### src/rtl/cache_controller_q_if.sv
// CPU-side request port, tag/state array strobes and ACE request/ready
// handshake of the queued cache line controller.
// master: the controller.  slave: the CPU / arrays / interconnect side.
interface cache_controller_q_if #(
  parameter int ADDR_W = 32
);
  logic              cpu_req_valid;
  logic              cpu_req_op;
  logic [ADDR_W-1:0] cpu_req_addr;
  logic              cache_ready;
  logic              lookup_valid;
  logic [ADDR_W-1:0] lookup_addr;
  logic              cache_hit;
  logic [2:0]        line_state;
  logic              read_req;
  logic              write_req;
  logic              invalid_req;
  logic              ace_ready;
  logic              write_from_cpu;
  logic              write_from_interconnect;
  logic              state_sel;
  logic [2:0]        new_state;
  logic              cache_complete;
  logic              cache_error;

  modport master (
    input  cpu_req_valid, cpu_req_op, cpu_req_addr, cache_hit, line_state, ace_ready,
    output cache_ready, lookup_valid, lookup_addr, read_req, write_req, invalid_req,
           write_from_cpu, write_from_interconnect, state_sel, new_state,
           cache_complete, cache_error
  );

  modport slave (
    output cpu_req_valid, cpu_req_op, cpu_req_addr, cache_hit, line_state, ace_ready,
    input  cache_ready, lookup_valid, lookup_addr, read_req, write_req, invalid_req,
           write_from_cpu, write_from_interconnect, state_sel, new_state,
           cache_complete, cache_error
  );
endinterface

### src/rtl/cache_controller_q.sv
// Queued cache line controller: CPU requests land in a QUEUE_DEPTH FIFO and
// are serviced one at a time (lookup, optional write-back, fill or upgrade,
// array update). Optional ACE wait timeout under `CACHE_CTRL_TIMEOUT_EN`.
module cache_controller_q #(
  parameter int ADDR_W      = 32,
  parameter int QUEUE_DEPTH = 4,
  parameter int TIMEOUT_W   = 8
)(
  input  logic                clk,
  input  logic                reset,
  cache_controller_q_if.master bus
);
  localparam int PTR_W = $clog2(QUEUE_DEPTH);
  localparam int CNT_W = $clog2(QUEUE_DEPTH + 1);
  localparam logic [CNT_W-1:0] FULL = CNT_W'(QUEUE_DEPTH);

  localparam logic [2:0] ST_I  = 3'b000;
  localparam logic [2:0] ST_UD = 3'b001;
  localparam logic [2:0] ST_UC = 3'b010;
  localparam logic [2:0] ST_SD = 3'b011;

  typedef enum logic [2:0] {IDLE, LOOKUP, DECIDE, WB, FILL, INVAL, UPDATE, DONE} state_t;
  typedef logic [TIMEOUT_W-1:0] tmo_t;

  state_t            state_q, state_d;
  logic [ADDR_W-1:0] fifo_addr [QUEUE_DEPTH];
  logic              fifo_op   [QUEUE_DEPTH];
  logic [PTR_W-1:0]  wr_ptr, rd_ptr;
  logic [CNT_W-1:0]  count;
  logic              op_q;
  logic [ADDR_W-1:0] addr_q;
  logic              push, pop, abort;

  assign bus.cache_ready = (count != FULL);
  assign push            = bus.cpu_req_valid && bus.cache_ready;
  // Pop only from IDLE, and only what was already queued (no bypass).
  assign pop             = (state_q == IDLE) && (count != '0);
  assign bus.lookup_addr = addr_q;

  // Request FIFO: storage, wrapping pointers and occupancy count
  always_ff @(posedge clk) begin
    if (reset) begin
      wr_ptr <= '0;
      rd_ptr <= '0;
      count  <= '0;
    end else begin
      if (push) begin
        fifo_addr[wr_ptr] <= bus.cpu_req_addr;
        fifo_op[wr_ptr]   <= bus.cpu_req_op;
        wr_ptr            <= wr_ptr + 1'b1;
      end
      if (pop) rd_ptr <= rd_ptr + 1'b1;
      case ({push, pop})
        2'b10:   count <= count + 1'b1;
        2'b01:   count <= count - 1'b1;
        default: count <= count;
      endcase
    end
  end

  // Latch the head request for the duration of its service
  always_ff @(posedge clk) begin
    if (reset) begin
      op_q   <= 1'b0;
      addr_q <= '0;
    end else if (pop) begin
      op_q   <= fifo_op[rd_ptr];
      addr_q <= fifo_addr[rd_ptr];
    end
  end

`ifdef CACHE_CTRL_TIMEOUT_EN
  tmo_t tmo_cnt, tmo_nxt;
  logic waiting;

  assign waiting = (state_q == WB) || (state_q == FILL) || (state_q == INVAL);
  assign tmo_nxt = tmo_cnt + tmo_t'(1);
  // Give up when this waiting cycle takes the counter to all-ones; a
  // completion arriving in that same cycle still wins.
  assign abort           = waiting && !bus.ace_ready && (&tmo_nxt);
  assign bus.cache_error = abort;

  // Wait counter: restarts on every entry into a wait state
  always_ff @(posedge clk) begin
    if (reset || !waiting || (state_d != state_q)) tmo_cnt <= '0;
    else                                           tmo_cnt <= tmo_nxt;
  end
`else
  assign abort           = 1'b0;
  assign bus.cache_error = 1'b0;
`endif

  // State register
  always_ff @(posedge clk) begin
    if (reset) state_q <= IDLE;
    else       state_q <= state_d;
  end

  // Next-state and array/ACE strobes
  always_comb begin
    state_d                     = state_q;
    bus.lookup_valid            = 1'b0;
    bus.read_req                = 1'b0;
    bus.write_req               = 1'b0;
    bus.invalid_req             = 1'b0;
    bus.write_from_cpu          = 1'b0;
    bus.write_from_interconnect = 1'b0;
    bus.state_sel               = 1'b0;
    bus.new_state               = ST_I;
    bus.cache_complete          = 1'b0;
    case (state_q)
      IDLE:   if (pop) state_d = LOOKUP;
      LOOKUP: begin
        bus.lookup_valid = 1'b1;
        state_d          = DECIDE;
      end
      DECIDE: begin
        // A hit on an Invalid line is a miss.
        if (bus.cache_hit && bus.line_state != ST_I) begin
          if (!op_q)                                               state_d = DONE;
          else if (bus.line_state == ST_UD || bus.line_state == ST_UC) state_d = UPDATE;
          else                                                     state_d = INVAL;
        end else if (bus.line_state == ST_UD || bus.line_state == ST_SD) begin
          state_d = WB;
        end else begin
          state_d = FILL;
        end
      end
      WB: begin
        bus.write_req = 1'b1;
        if (bus.ace_ready) begin
          bus.state_sel = 1'b1;
          bus.new_state = ST_I;
          state_d       = FILL;
        end else if (abort) begin
          state_d = IDLE;
        end
      end
      FILL: begin
        bus.read_req = 1'b1;
        if (bus.ace_ready) begin
          bus.write_from_interconnect = 1'b1;
          bus.state_sel               = 1'b1;
          bus.new_state               = ST_UC;
          state_d                     = op_q ? UPDATE : DONE;
        end else if (abort) begin
          state_d = IDLE;
        end
      end
      INVAL: begin
        bus.invalid_req = 1'b1;
        if (bus.ace_ready) state_d = UPDATE;
        else if (abort)    state_d = IDLE;
      end
      UPDATE: begin
        bus.write_from_cpu = 1'b1;
        bus.state_sel      = 1'b1;
        bus.new_state      = ST_UD;
        state_d            = DONE;
      end
      DONE: begin
        bus.cache_complete = 1'b1;
        state_d            = IDLE;
      end
      default: state_d = IDLE;
    endcase
  end
endmodule

### src/flat_wrapper.sv
// flat-port wrapper written by rule: the top's interface ports become plain ports
module cache_controller_q_flat 
#(
  parameter int ADDR_W      = 32,
  parameter int QUEUE_DEPTH = 4,
  parameter int TIMEOUT_W   = 8
)
  (clk, reset, bus_cpu_req_valid, bus_cpu_req_op, bus_cpu_req_addr, bus_cache_hit, bus_line_state, bus_ace_ready, bus_cache_ready, bus_lookup_valid, bus_lookup_addr, bus_read_req, bus_write_req, bus_invalid_req, bus_write_from_cpu, bus_write_from_interconnect, bus_state_sel, bus_new_state, bus_cache_complete, bus_cache_error);
  cache_controller_q_if #(.ADDR_W(ADDR_W)) bus_i ();
  input  logic clk;
  input  logic reset;
  input wire logic [$bits(bus_i.cpu_req_valid)-1:0] bus_cpu_req_valid;
  input wire logic [$bits(bus_i.cpu_req_op)-1:0] bus_cpu_req_op;
  input wire logic [$bits(bus_i.cpu_req_addr)-1:0] bus_cpu_req_addr;
  input wire logic [$bits(bus_i.cache_hit)-1:0] bus_cache_hit;
  input wire logic [$bits(bus_i.line_state)-1:0] bus_line_state;
  input wire logic [$bits(bus_i.ace_ready)-1:0] bus_ace_ready;
  output wire logic [$bits(bus_i.cache_ready)-1:0] bus_cache_ready;
  output wire logic [$bits(bus_i.lookup_valid)-1:0] bus_lookup_valid;
  output wire logic [$bits(bus_i.lookup_addr)-1:0] bus_lookup_addr;
  output wire logic [$bits(bus_i.read_req)-1:0] bus_read_req;
  output wire logic [$bits(bus_i.write_req)-1:0] bus_write_req;
  output wire logic [$bits(bus_i.invalid_req)-1:0] bus_invalid_req;
  output wire logic [$bits(bus_i.write_from_cpu)-1:0] bus_write_from_cpu;
  output wire logic [$bits(bus_i.write_from_interconnect)-1:0] bus_write_from_interconnect;
  output wire logic [$bits(bus_i.state_sel)-1:0] bus_state_sel;
  output wire logic [$bits(bus_i.new_state)-1:0] bus_new_state;
  output wire logic [$bits(bus_i.cache_complete)-1:0] bus_cache_complete;
  output wire logic [$bits(bus_i.cache_error)-1:0] bus_cache_error;
  assign bus_i.cpu_req_valid = bus_cpu_req_valid;
  assign bus_i.cpu_req_op = bus_cpu_req_op;
  assign bus_i.cpu_req_addr = bus_cpu_req_addr;
  assign bus_i.cache_hit = bus_cache_hit;
  assign bus_i.line_state = bus_line_state;
  assign bus_i.ace_ready = bus_ace_ready;
  assign bus_cache_ready = bus_i.cache_ready;
  assign bus_lookup_valid = bus_i.lookup_valid;
  assign bus_lookup_addr = bus_i.lookup_addr;
  assign bus_read_req = bus_i.read_req;
  assign bus_write_req = bus_i.write_req;
  assign bus_invalid_req = bus_i.invalid_req;
  assign bus_write_from_cpu = bus_i.write_from_cpu;
  assign bus_write_from_interconnect = bus_i.write_from_interconnect;
  assign bus_state_sel = bus_i.state_sel;
  assign bus_new_state = bus_i.new_state;
  assign bus_cache_complete = bus_i.cache_complete;
  assign bus_cache_error = bus_i.cache_error;
  cache_controller_q #(.ADDR_W(ADDR_W), .QUEUE_DEPTH(QUEUE_DEPTH), .TIMEOUT_W(TIMEOUT_W)) u_core (.clk(clk), .reset(reset), .bus(bus_i));
endmodule
### config.mk
export PLATFORM = asap7
export DESIGN_NAME = cache_controller_q_flat
export DESIGN_NICKNAME = d
export VERILOG_FILES = /design/src/rtl/cache_controller_q_if.sv /design/src/rtl/cache_controller_q.sv /design/src/flat_wrapper.sv
export SDC_FILE = /design/constraint.sdc
export NUM_CORES = 1
export LEC_CHECK = 0
export ABC_AREA = 1
export BUFFER_PORTS_ARGS = -buffer_cell BUFx2_ASAP7_75t_R
export CELL_PAD_IN_SITES_DETAIL_PLACEMENT = 1
export CELL_PAD_IN_SITES_GLOBAL_PLACEMENT = 1
export CORE_AREA = 1.2 1.2 17.8 18
export CORNER = BC
export DETAILED_ROUTE_END_ITERATION = 16
export DIE_AREA = 0 0 19 19.2
export PLACE_DENSITY_LB_ADDON = 0.1
export SLEW_MARGIN = 20
export SYNTH_ARGS = -nofsm -noshare
export SYNTH_HDL_FRONTEND = slang
export SYNTH_SLANG_ARGS = --single-unit
### constraint.sdc
# times in ps, capacitances in fF
create_clock -name clk -period 190 [get_ports clk]
set_input_delay 38 -clock clk [delete_from_list [all_inputs] [get_ports clk]]
set_output_delay 38 -clock clk [all_outputs]
set_load 2 [all_outputs]
==> results of run 1 <==
[layer usage]
metal | track usage [%] | part of all wire (%) | vias to the layer above | routed length (µm)
M1 | - | - | 3304 | -
M2 | 19.1 | 40 | 4860 | 1180
M3 | 19.0 | 53 | 306 | 1540
M4 | 1.61 | 5.3 | 55 | 154
M5 | 1.96 | 1.8 | 0 | 52
M6 | 0 | 0 | 0 | 0
M7 | 0 | 0 | - | 0
[cell families after synthesis]
kind of cell              count (synthesis)  share of synthesized area (%)
AOI/OAI and AO/OA                       355                           30.7
xor gates and xnor gates                  1                          0.137
buffers and inverters                   125                           7.36
DFF                                     175                           43.7
other                                     1                         0.0374
and+or+nand+nor                         234                           18.1
[sequential cells by signal (all words and copies together) (netlist names)]
name,count
u_core.bus.lookup_addr,32
u_core.count,3
u_core.fifo_addr,128
u_core.fifo_op,4
u_core.op_q,1
u_core.rd_ptr,2
u_core.state_q,3
u_core.wr_ptr,2
[synthesized netlist by cell type]
master and n:
NAND2x2 2, NOR2x1 28, AOI21x1 21, OAI21x1 77
OA21x2 118, TIELOx1 1, BUFx6f 3, XOR2x2 1
BUFx3 14, NOR3x1 1, AO21x1 135, NAND2x1 172
BUFx4f 7, NOR2x2 3, INVx3 1, BUFx12f 2
OAI22x1 1, AND3x1 5, NAND3x1 4, DFFHQNx1 175
AOI211x1 1, AND2x2 19, INVx1 55, AOI22x1 1
OA211x2 1, BUFx2 42, INVx2 1
[cell type report]
type                    count  area [µm²]  area share, %
flip-flops and latches    175        51.1           33.5
well taps                 122        3.56           2.33
multi-input cells         593        64.3           42.2
clock buffers              18        3.60           2.36
tie cells                   2      0.0875         0.0574
repair buffers            234        24.3           15.9
clock inverters            14        2.89           1.89
inverters                  57        2.65           1.74
[power by group through the flow]
stage / sequential, mW / combinational, mW / clock [mW]
after floorplan: 2.64 / 2.09 / 0
after global placement: 2.68 / 2.50 / 0
after detailed placement: 2.69 / 2.53 / 0
after CTS: 2.64 / 2.71 / 1.26
after global routing: 2.72 / 3.13 / 1.30
final: 2.69 / 2.99 / 1.25
[metrics by stage]
step,utilization (%),instance area (µm²)
floorplan,-,117
global placement,46.2,126
detailed placement,46.2,126
CTS,50.6,138
global route,56.0,152
finish,56.0,152
[path summary, 6_finish.rpt]
| kind | start | end | slack [ps] | depth (start not counted) |
|---|---|---|---|---|
| max | u_core.state_q[0]$_SDFFE_PP0P_ | bus_state_sel | -35 | 6 |
| min | bus_cpu_req_addr[4] | u_core.fifo_addr[3][4]$_DFFE_PP_ | 3 | 4 |
| max reg2reg | u_core.count[0]$_SDFFE_PP0P_ | u_core.fifo_addr[0][26]$_DFFE_PP_ | -11 | 9 |
| min reg2reg | u_core.fifo_addr[1][28]$_DFFE_PP_ | u_core.fifo_addr[1][28]$_DFFE_PP_ | 34 | 1 |
[worst max-delay path: cells and delay by family, from the launching register on]
kind                   cells  cell delay [ps]
buffers and inverters      2               33
and+or+nand+nor            3               32
AOI/OAI and AO/OA          1               15
DFF                        1               43
[what timing repair did]
action	in CTS	in global routing
hold endpoints to repair	132	0
pin swaps	14	21
cloned	0	25
setup buffers	22	29
resized for setup	27	199
endpoints found under the setup margin	11	169
hold buffers	34	0
==> flow_summary.ini, run 1 <==
[layout]
drive_gt1_share_pct = 49.0
nNetsFinal = 1121
layout.cells.non_filler = 1215
syn2layout_area_growth_pct = 30.5
diodes = 0
nFillCells = 1818
mostFrequentLayoutCells = DFFHQNx1 (173), AO21x1 (135), OA21x2 (118)
final_common_cell = DFFHQNx1

[job]
cap_viol_max_count = 0

[global_route]
grt_overflow = 0
grt_max_degree = 37
grtUsageTotal_pct = 8.62
grt_pass1_wl_mm = 4.08
grt_pass1_vias = 8109

[power_and_ir_drop]
p_sw_share_pct = 35.0
pwr_density_cell_nw_per_um2 = 45500
p_int_mw = 4.51
comb_power_share_pct = 43.2
total_power_mw = 6.93
pwr-share-seq_pct = 38.8
p_clk_share_pct = 18.1
p_leak_nw = 108
ir_drop_v = 0.0178
switchingPower_mw = 2.42

[setup_path]
cp_data_required_time_ps = 152
crit_fanout = 6
crit_path_max_incr_delay_ps = 43
crit_path_start_kind = flip-flop
crit_arrival_ps = 187
crit_type = flip-flop to output port
crit_chain = BUFx6f > NOR2x2 > NAND2x2 > NAND2x1 > AO21x1 > BUFx3
slowest_stage = DFFHQNx1
cp-end-kind = output port

[yosys]
syn-cell-area_um2 = 117
synth_area_leaders = DFFHQNx1 (44%), NAND2x1 (13%), OA21x2 (10%)
synthCells = 891
synth-seq-cells = 175
yosys.area.top_type_share_pct = 43.7
synthDistinctLibCells = 27
synth_warnings = 1
ys_seq_area_share_pct = 43.7
yosysTopAreaCell = DFFHQNx1
synth.avg_cell_area_um2 = 0.131

[routing]
avgViaCountPerCell = 7.02
antenna_left = 0
vias = 8525
wire_per_inst_um = 2.41
drc = 0
initialDrtViolationCount = 100
wl_mm = 2.92
dr.pass1.iters = 2

[placed_design]
dp_hpwl_mm = 1.72
pre_cts_slack_ps = -1.76
portBuffers = 83
dp_cells = 1075
gp_congestion = 0.531

[clock_network]
cts_root_buf = BUFx4
clk_pin_slew_ps = 17
clk_latency_ps = 62
cts_tree = built
cts_sinks = 175
cts_max_path_buffers = 2
cts_buffers = 17
htree_levels = 4

[sta]
final_max_slew_viol_count = 0
worst_pin_slew_ps = 67.7
whs_ps = 2.62
period_share_pct = 118
fmax_mhz = 4440
clock_skew_ps = 3.67
fin_tns_setup_ps = -686
rsz0062_at_grt = true
hold_violations = 0
min_period_ps = 225
setup_viol = 113
fin_ws_ps = -35.1
relSlewSlack_pct = 78.8

[floorplan]
die_h_um = 19.2
die-area_um2 = 365
initial_core_util_pct = 42.9
core_area_um2 = 272
die-width_um = 19
rows = 61
ios = 86

[worst_hold_path]
hold_path.class = input port to flip-flop

[status]
run_status = complete, but fails checks
violations = negative setup slack
Note: power is estimated with default switching activity, not from simulation.
==> inputs of run 2 (changes only) <==
- PLACE_DENSITY: not set -> 0.87
- PLACE_DENSITY_LB_ADDON: 0.1 -> not set
==> flow_summary.ini, run 2 (same netlist as run 1, synthesis figures left out) <==
[status]
run_status = complete, but fails checks
violations = negative setup slack

[setup_path]
crit_type = flip-flop to output port
crit_path_max_incr_delay_ps = 42
cp-end-kind = output port
cp-startpoint = u_core.state_q[0]$_SDFFE_PP0P_
crit_fanout = 6
crit_path_start_kind = flip-flop
crit_arrival_ps = 190
cp_data_required_time_ps = 152
r2r_cells = 10
reg2reg_to = u_core.fifo_addr[3][11]$_DFFE_PP_
critical_path.top_delay_family = buffers and inverters
crit_chain = BUFx6f > BUFx6f > NAND3x2 > BUFx3 > NOR2x2 > BUFx3
slowest_stage = DFFHQNx1
rrSetupSlack_ps = -16
crit_buf_inv = 4
r2r-start = u_core.count[1]$_SDFFE_PP0P_

[power_and_ir_drop]
switchingPower_mw = 2.43
pwr-share-seq_pct = 38.6
pwr_density_cell_nw_per_um2 = 45400
ir_drop_v = 0.0158
p_sw_share_pct = 34.7
p_leak_nw = 112
total_power_mw = 7.01
comb_power_share_pct = 43.0
p_int_mw = 4.58
p_clk_share_pct = 18.4

[layout]
syn2layout_area_growth_pct = 32.3
nNetsFinal = 1135
largest_reg_flops = 128
drive_gt1_share_pct = 49.6
top_register = u_core.fifo_addr
seqCellArea_um2 = 51.1
mostFrequentLayoutCells = DFFHQNx1 (173), AO21x1 (135), OA21x2 (118)
nFillCells = 1762
multi_input_area_um2 = 64.4
diodes = 0
final_common_cell = DFFHQNx1

[sta]
fin_ws_ps = -37.5
whs_ps = 4.93
rsz0062_at_grt = true
period_share_pct = 120
fmax_mhz = 4400
worst_pin_slew_ps = 56.3
setup_viol = 144
min_period_ps = 228
clock_skew_ps = 4.97
hold_violations = 0
relSlewSlack_pct = 82.4
final_max_slew_viol_count = 0

[routing]
drc = 0
wl_mm = 3.24
wl_m2_mm = 1.20
antenna_left = 0
wire_per_inst_um = 2.64
initialDrtViolationCount = 104
vias = 8897
wl_m4_um = 253
wl_m3_mm = 1.72
avgViaCountPerCell = 7.25
dr.pass1.iters = 4

[worst_hold_path]
hold_path_end = u_core.fifo_addr[1][13]$_DFFE_PP_
worstHoldPathCells = 4
hp-start = bus_cpu_req_addr[13]
hold_path.class = input port to flip-flop

[clock_network]
cts_max_path_buffers = 2
cts_root_buf = BUFx4
cts_sinks = 175
clk_latency_ps = 65
htree_levels = 4
clk_pin_slew_ps = 15
cts_buffers = 17
cts_tree = built

[floorplan]
core_area_um2 = 272
die-width_um = 19
ios = 86
die-area_um2 = 365
die_h_um = 19.2
initial_core_util_pct = 42.9
rows = 61

[placed_design]
pre_cts_slack_ps = -3.85
portBuffers = 83
dp_hpwl_mm = 1.63
gp_congestion = 0.524

[global_route]
grt_overflow = 0
grtUsageTotal_pct = 8.22
grt_pass1_vias = 7843
grt_pass1_wl_mm = 3.91
grt_max_degree = 45

[job]
cap_viol_max_count = 0
run 2: changes by cell type in the layout (fill, tap and decap cells not counted), moves of 2 or more:
cell	previous run	this run
INVx1	49	51
INVx2	5	3
BUFx3	58	63
BUFx12f	15	21
BUFx4f	4	2
INVx8	3	0
BUFx2	110	112
BUFx6f	46	51
INVx5	2	5
run 2: how the worst max path moves through the flow:
stage | end | cells after the start
floorplan | u_core.fifo_addr[3][10]$_DFFE_PP_ | 9
global placement | u_core.rd_ptr[1]$_SDFFE_PP0P_ | 7
detailed placement | u_core.rd_ptr[1]$_SDFFE_PP0P_ | 7
CTS | bus_state_sel | 6
global route | bus_new_state[1] | 6
finish | bus_new_state[1] | 6
run 2: power groups by stage:
| stage | Sequential (mW) | Combinational [mW] | Clock [mW] |
|---|---|---|---|
| finish | 2.71 | 3.02 | 1.29 |
| global route | 2.73 | 3.13 | 1.33 |
| CTS | 2.65 | 2.70 | 1.28 |
| detailed placement | 2.69 | 2.51 | 0 |
| floorplan | 2.64 | 2.09 | 0 |
| global placement | 2.68 | 2.48 | 0 |
run 2: area by class of cell:
type,instances,share of cell area [%]
multi-input cells,592,41.6
flip-flops and latches,175,33.0
repair buffers,249,17.4
clock buffers,20,2.76
well taps,122,2.30
inverters,57,1.70
clock inverters,11,1.14
tie cells,2,0.0566
run 2: worst reg2reg max path: stages, from the launching register on:
cell	delay (ps)
DFFHQNx2	47
NAND2x2	8
BUFx3	14
OAI21x1	15
NOR2x2	15
NAND2x2	18
NOR2x2	20
BUFx6f	21
BUFx6f	12
BUFx12f	13
OAI21x1	10
run 2: metrics by stage:
stage	TNS (ps)	instances	utilization (%)	instance area, µm²
after floorplan	-381	892	-	117
after global placement	0	1072	46.2	126
after detailed placement	-9.79	1072	46.2	126
after CTS	-356	1160	50.5	137
after global routing	-2556	1228	56.8	155
final	-1674	1228	56.8	155
run 2: layer usage:
layer / GRT usage (%) / part of all wire [%]
M6: 0 / 0
M7: 0 / 0
M5: 2.07 / 2.1
M3: 17.0 / 53
M4: 1.87 / 7.8
M2: 19.1 / 37
run 2: repair_timing:
action | in CTS | in global routing
setup buffers | 22 | 38
pin swaps | 8 | 24
endpoints found under the hold margin | 132 | 4
gates cloned | 1 | 27
hold buffers | 34 | 4
endpoints found under the setup margin | 13 | 148
gates resized for setup | 33 | 211
==> inputs of run 3 (changes only) <==
- CORE_AREA: 1.2 1.2 17.8 18 -> 0.8 0.8 17.4 17.6
- DIE_AREA: 0 0 19 19.2 -> 0 0 18.2 18.4
==> flow_summary.ini, run 3 (same netlist as run 1, synthesis figures left out) <==
[status]
run_status = complete, but fails checks
violations = negative setup slack

[floorplan]
rows = 62
die-area_um2 = 335
core_area_um2 = 278
die_h_um = 18.4
initial_core_util_pct = 42.1
die-width_um = 18.2
ios = 86

[sta]
worst_pin_slew_ps = 63.1
clock_skew_ps = 8.70
fmax_mhz = 4420
period_share_pct = 119
relSlewSlack_pct = 80.3
final_max_slew_viol_count = 0
hold_violations = 0
min_period_ps = 226
setup_viol = 143
rsz0062_at_grt = true
fin_ws_ps = -36.0

[routing]
vias = 8925
dr.pass1.iters = 3
drc = 0
antenna_left = 0
wl_m4_um = 275
avgViaCountPerCell = 7.33
wl_m2_mm = 1.20
wl_m3_mm = 1.67
initialDrtViolationCount = 134
highest_layer = M5
wire_per_inst_um = 2.62
wl_mm = 3.19

[layout]
nNetsFinal = 1121
final_common_cell = DFFHQNx1
largest_reg_flops = 128
top_register = u_core.fifo_addr
diodes = 0
fin_util_pct = 55.1
syn2layout_area_growth_pct = 30.8
mostFrequentLayoutCells = DFFHQNx1 (173), AO21x1 (135), OA21x2 (118)
drive_gt1_share_pct = 46.2

[global_route]
grtUsageTotal_pct = 8.73
grt_pass1_wl_mm = 3.80
grt_pass1_vias = 7713
grt_overflow = 0
grt_max_degree = 38

[setup_path]
crit_path_max_incr_delay_ps = 44
slowest_stage = DFFHQNx1
crit_path_start_kind = flip-flop
crit_buf_inv = 3
crit_chain = BUFx6f > INVx3 > NAND2x2 > NOR2x1 > AO21x1 > BUFx3
crit_arrival_ps = 188
critical_path.top_delay_family = flip-flops
crit_fanout = 5
cp_data_required_time_ps = 152
rrSetupSlack_ps = -23
crit_type = flip-flop to output port
cp-end-kind = output port

[clock_network]
cts_tree = built
clk_pin_slew_ps = 15
cts_max_path_buffers = 2
clk_latency_ps = 67
cts_buffers = 17
cts_sinks = 175
htree_levels = 4
cts_root_buf = BUFx4

[placed_design]
pre_cts_slack_ps = 4.42
gp_congestion = 0.535
portBuffers = 83
dp_hpwl_mm = 1.58

[worst_hold_path]
hold_path.class = input port to flip-flop

[power_and_ir_drop]
p_leak_nw = 111
ir_drop_v = 0.0186
pwr_density_cell_nw_per_um2 = 45300

[job]
cap_viol_max_count = 0
-- run 3: cell count changes in the layout (fill, tap and decap cells not counted), sizes merged --
cell,previous run,this run
NAND2,176,175
CKINVDC,3,4
BUF,269,255
INV,65,66
-- run 3: timing repair --
| action | in CTS | in global routing |
|---|---|---|
| setup buffers | 20 | 28 |
| resized for setup | 22 | 192 |
| pin swaps | 8 | 39 |
| setup endpoints to repair | 11 | 139 |
| endpoints found under the hold margin | 132 | 0 |
| cloned | 0 | 31 |
| hold buffers | 34 | 0 |
-- run 3: routing by layer --
| layer | vias up | track usage (%) |
|---|---|---|
| M2 | 5014 | 20.7 |
| M5 | 0 | 1.72 |
| M4 | 77 | 2.31 |
| M1 | 3303 | - |
| M6 | 0 | 0 |
| M7 | - | 0 |
| M3 | 531 | 17.7 |
-- run 3: stage by stage --
stage          cell area [µm²]  hold slack [ps]  power [mW]  setup TNS [ps]  cells
6_report                   153            0.885        6.92           -1926   1217
4_1_cts                    137             1.15        6.62            -284   1158
2_1_floorplan              117             33.1        4.73            -381    892
3_3_place_gp               126             33.9        5.17               0   1072
5_1_grt                    153            0.449        7.10           -2580   1217
3_5_place_dp               126             34.3        5.21               0   1072
-- run 3: power by group --
| group | switching (mW) | internal, mW | leakage, nW | total [mW] |
|---|---|---|---|---|
| combinational | 1.40 | 1.52 | 79.6 | 2.92 |
| clock | 0.626 | 0.695 | 5.25 | 1.32 |
| sequential | 0.385 | 2.30 | 26.1 | 2.69 |
| total | 2.41 | 4.51 | 111 | 6.92 |
-- run 3: path summary, 6_finish.rpt --
check / depth (start not counted) / to / from
max: 6 / bus_state_sel / u_core.state_q[1]$_SDFFE_PP0P_
min: 4 / u_core.fifo_addr[1][28]$_DFFE_PP_ / bus_cpu_req_addr[28]
max reg2reg: 10 / u_core.fifo_addr[2][12]$_DFFE_PP_ / u_core.count[1]$_SDFFE_PP0P_
min reg2reg: 1 / u_core.fifo_addr[3][12]$_DFFE_PP_ / u_core.fifo_addr[3][12]$_DFFE_PP_
-- run 3: final cells by class --
class	instances	area [µm²]
clock buffers	19	4.24
clock inverters	13	2.19
fillers	1753	125
inverters	57	2.64
multi-input cells	591	62.3
flip-flops and latches	175	51.1
well taps	124	3.62
tie cells	2	0.0875
repair buffers	236	26.7
-- run 3: worst reg2reg max path, stage by stage (launching register included) --
cell and delay [ps]:
DFFHQNx2 47, NAND2x2 13, BUFx3 15, OAI21x1 11
NOR2x2 14, BUFx6f 18, NAND2x2 17, BUFx3 21
BUFx12f 13, NAND2x2 15, OA21x2 16
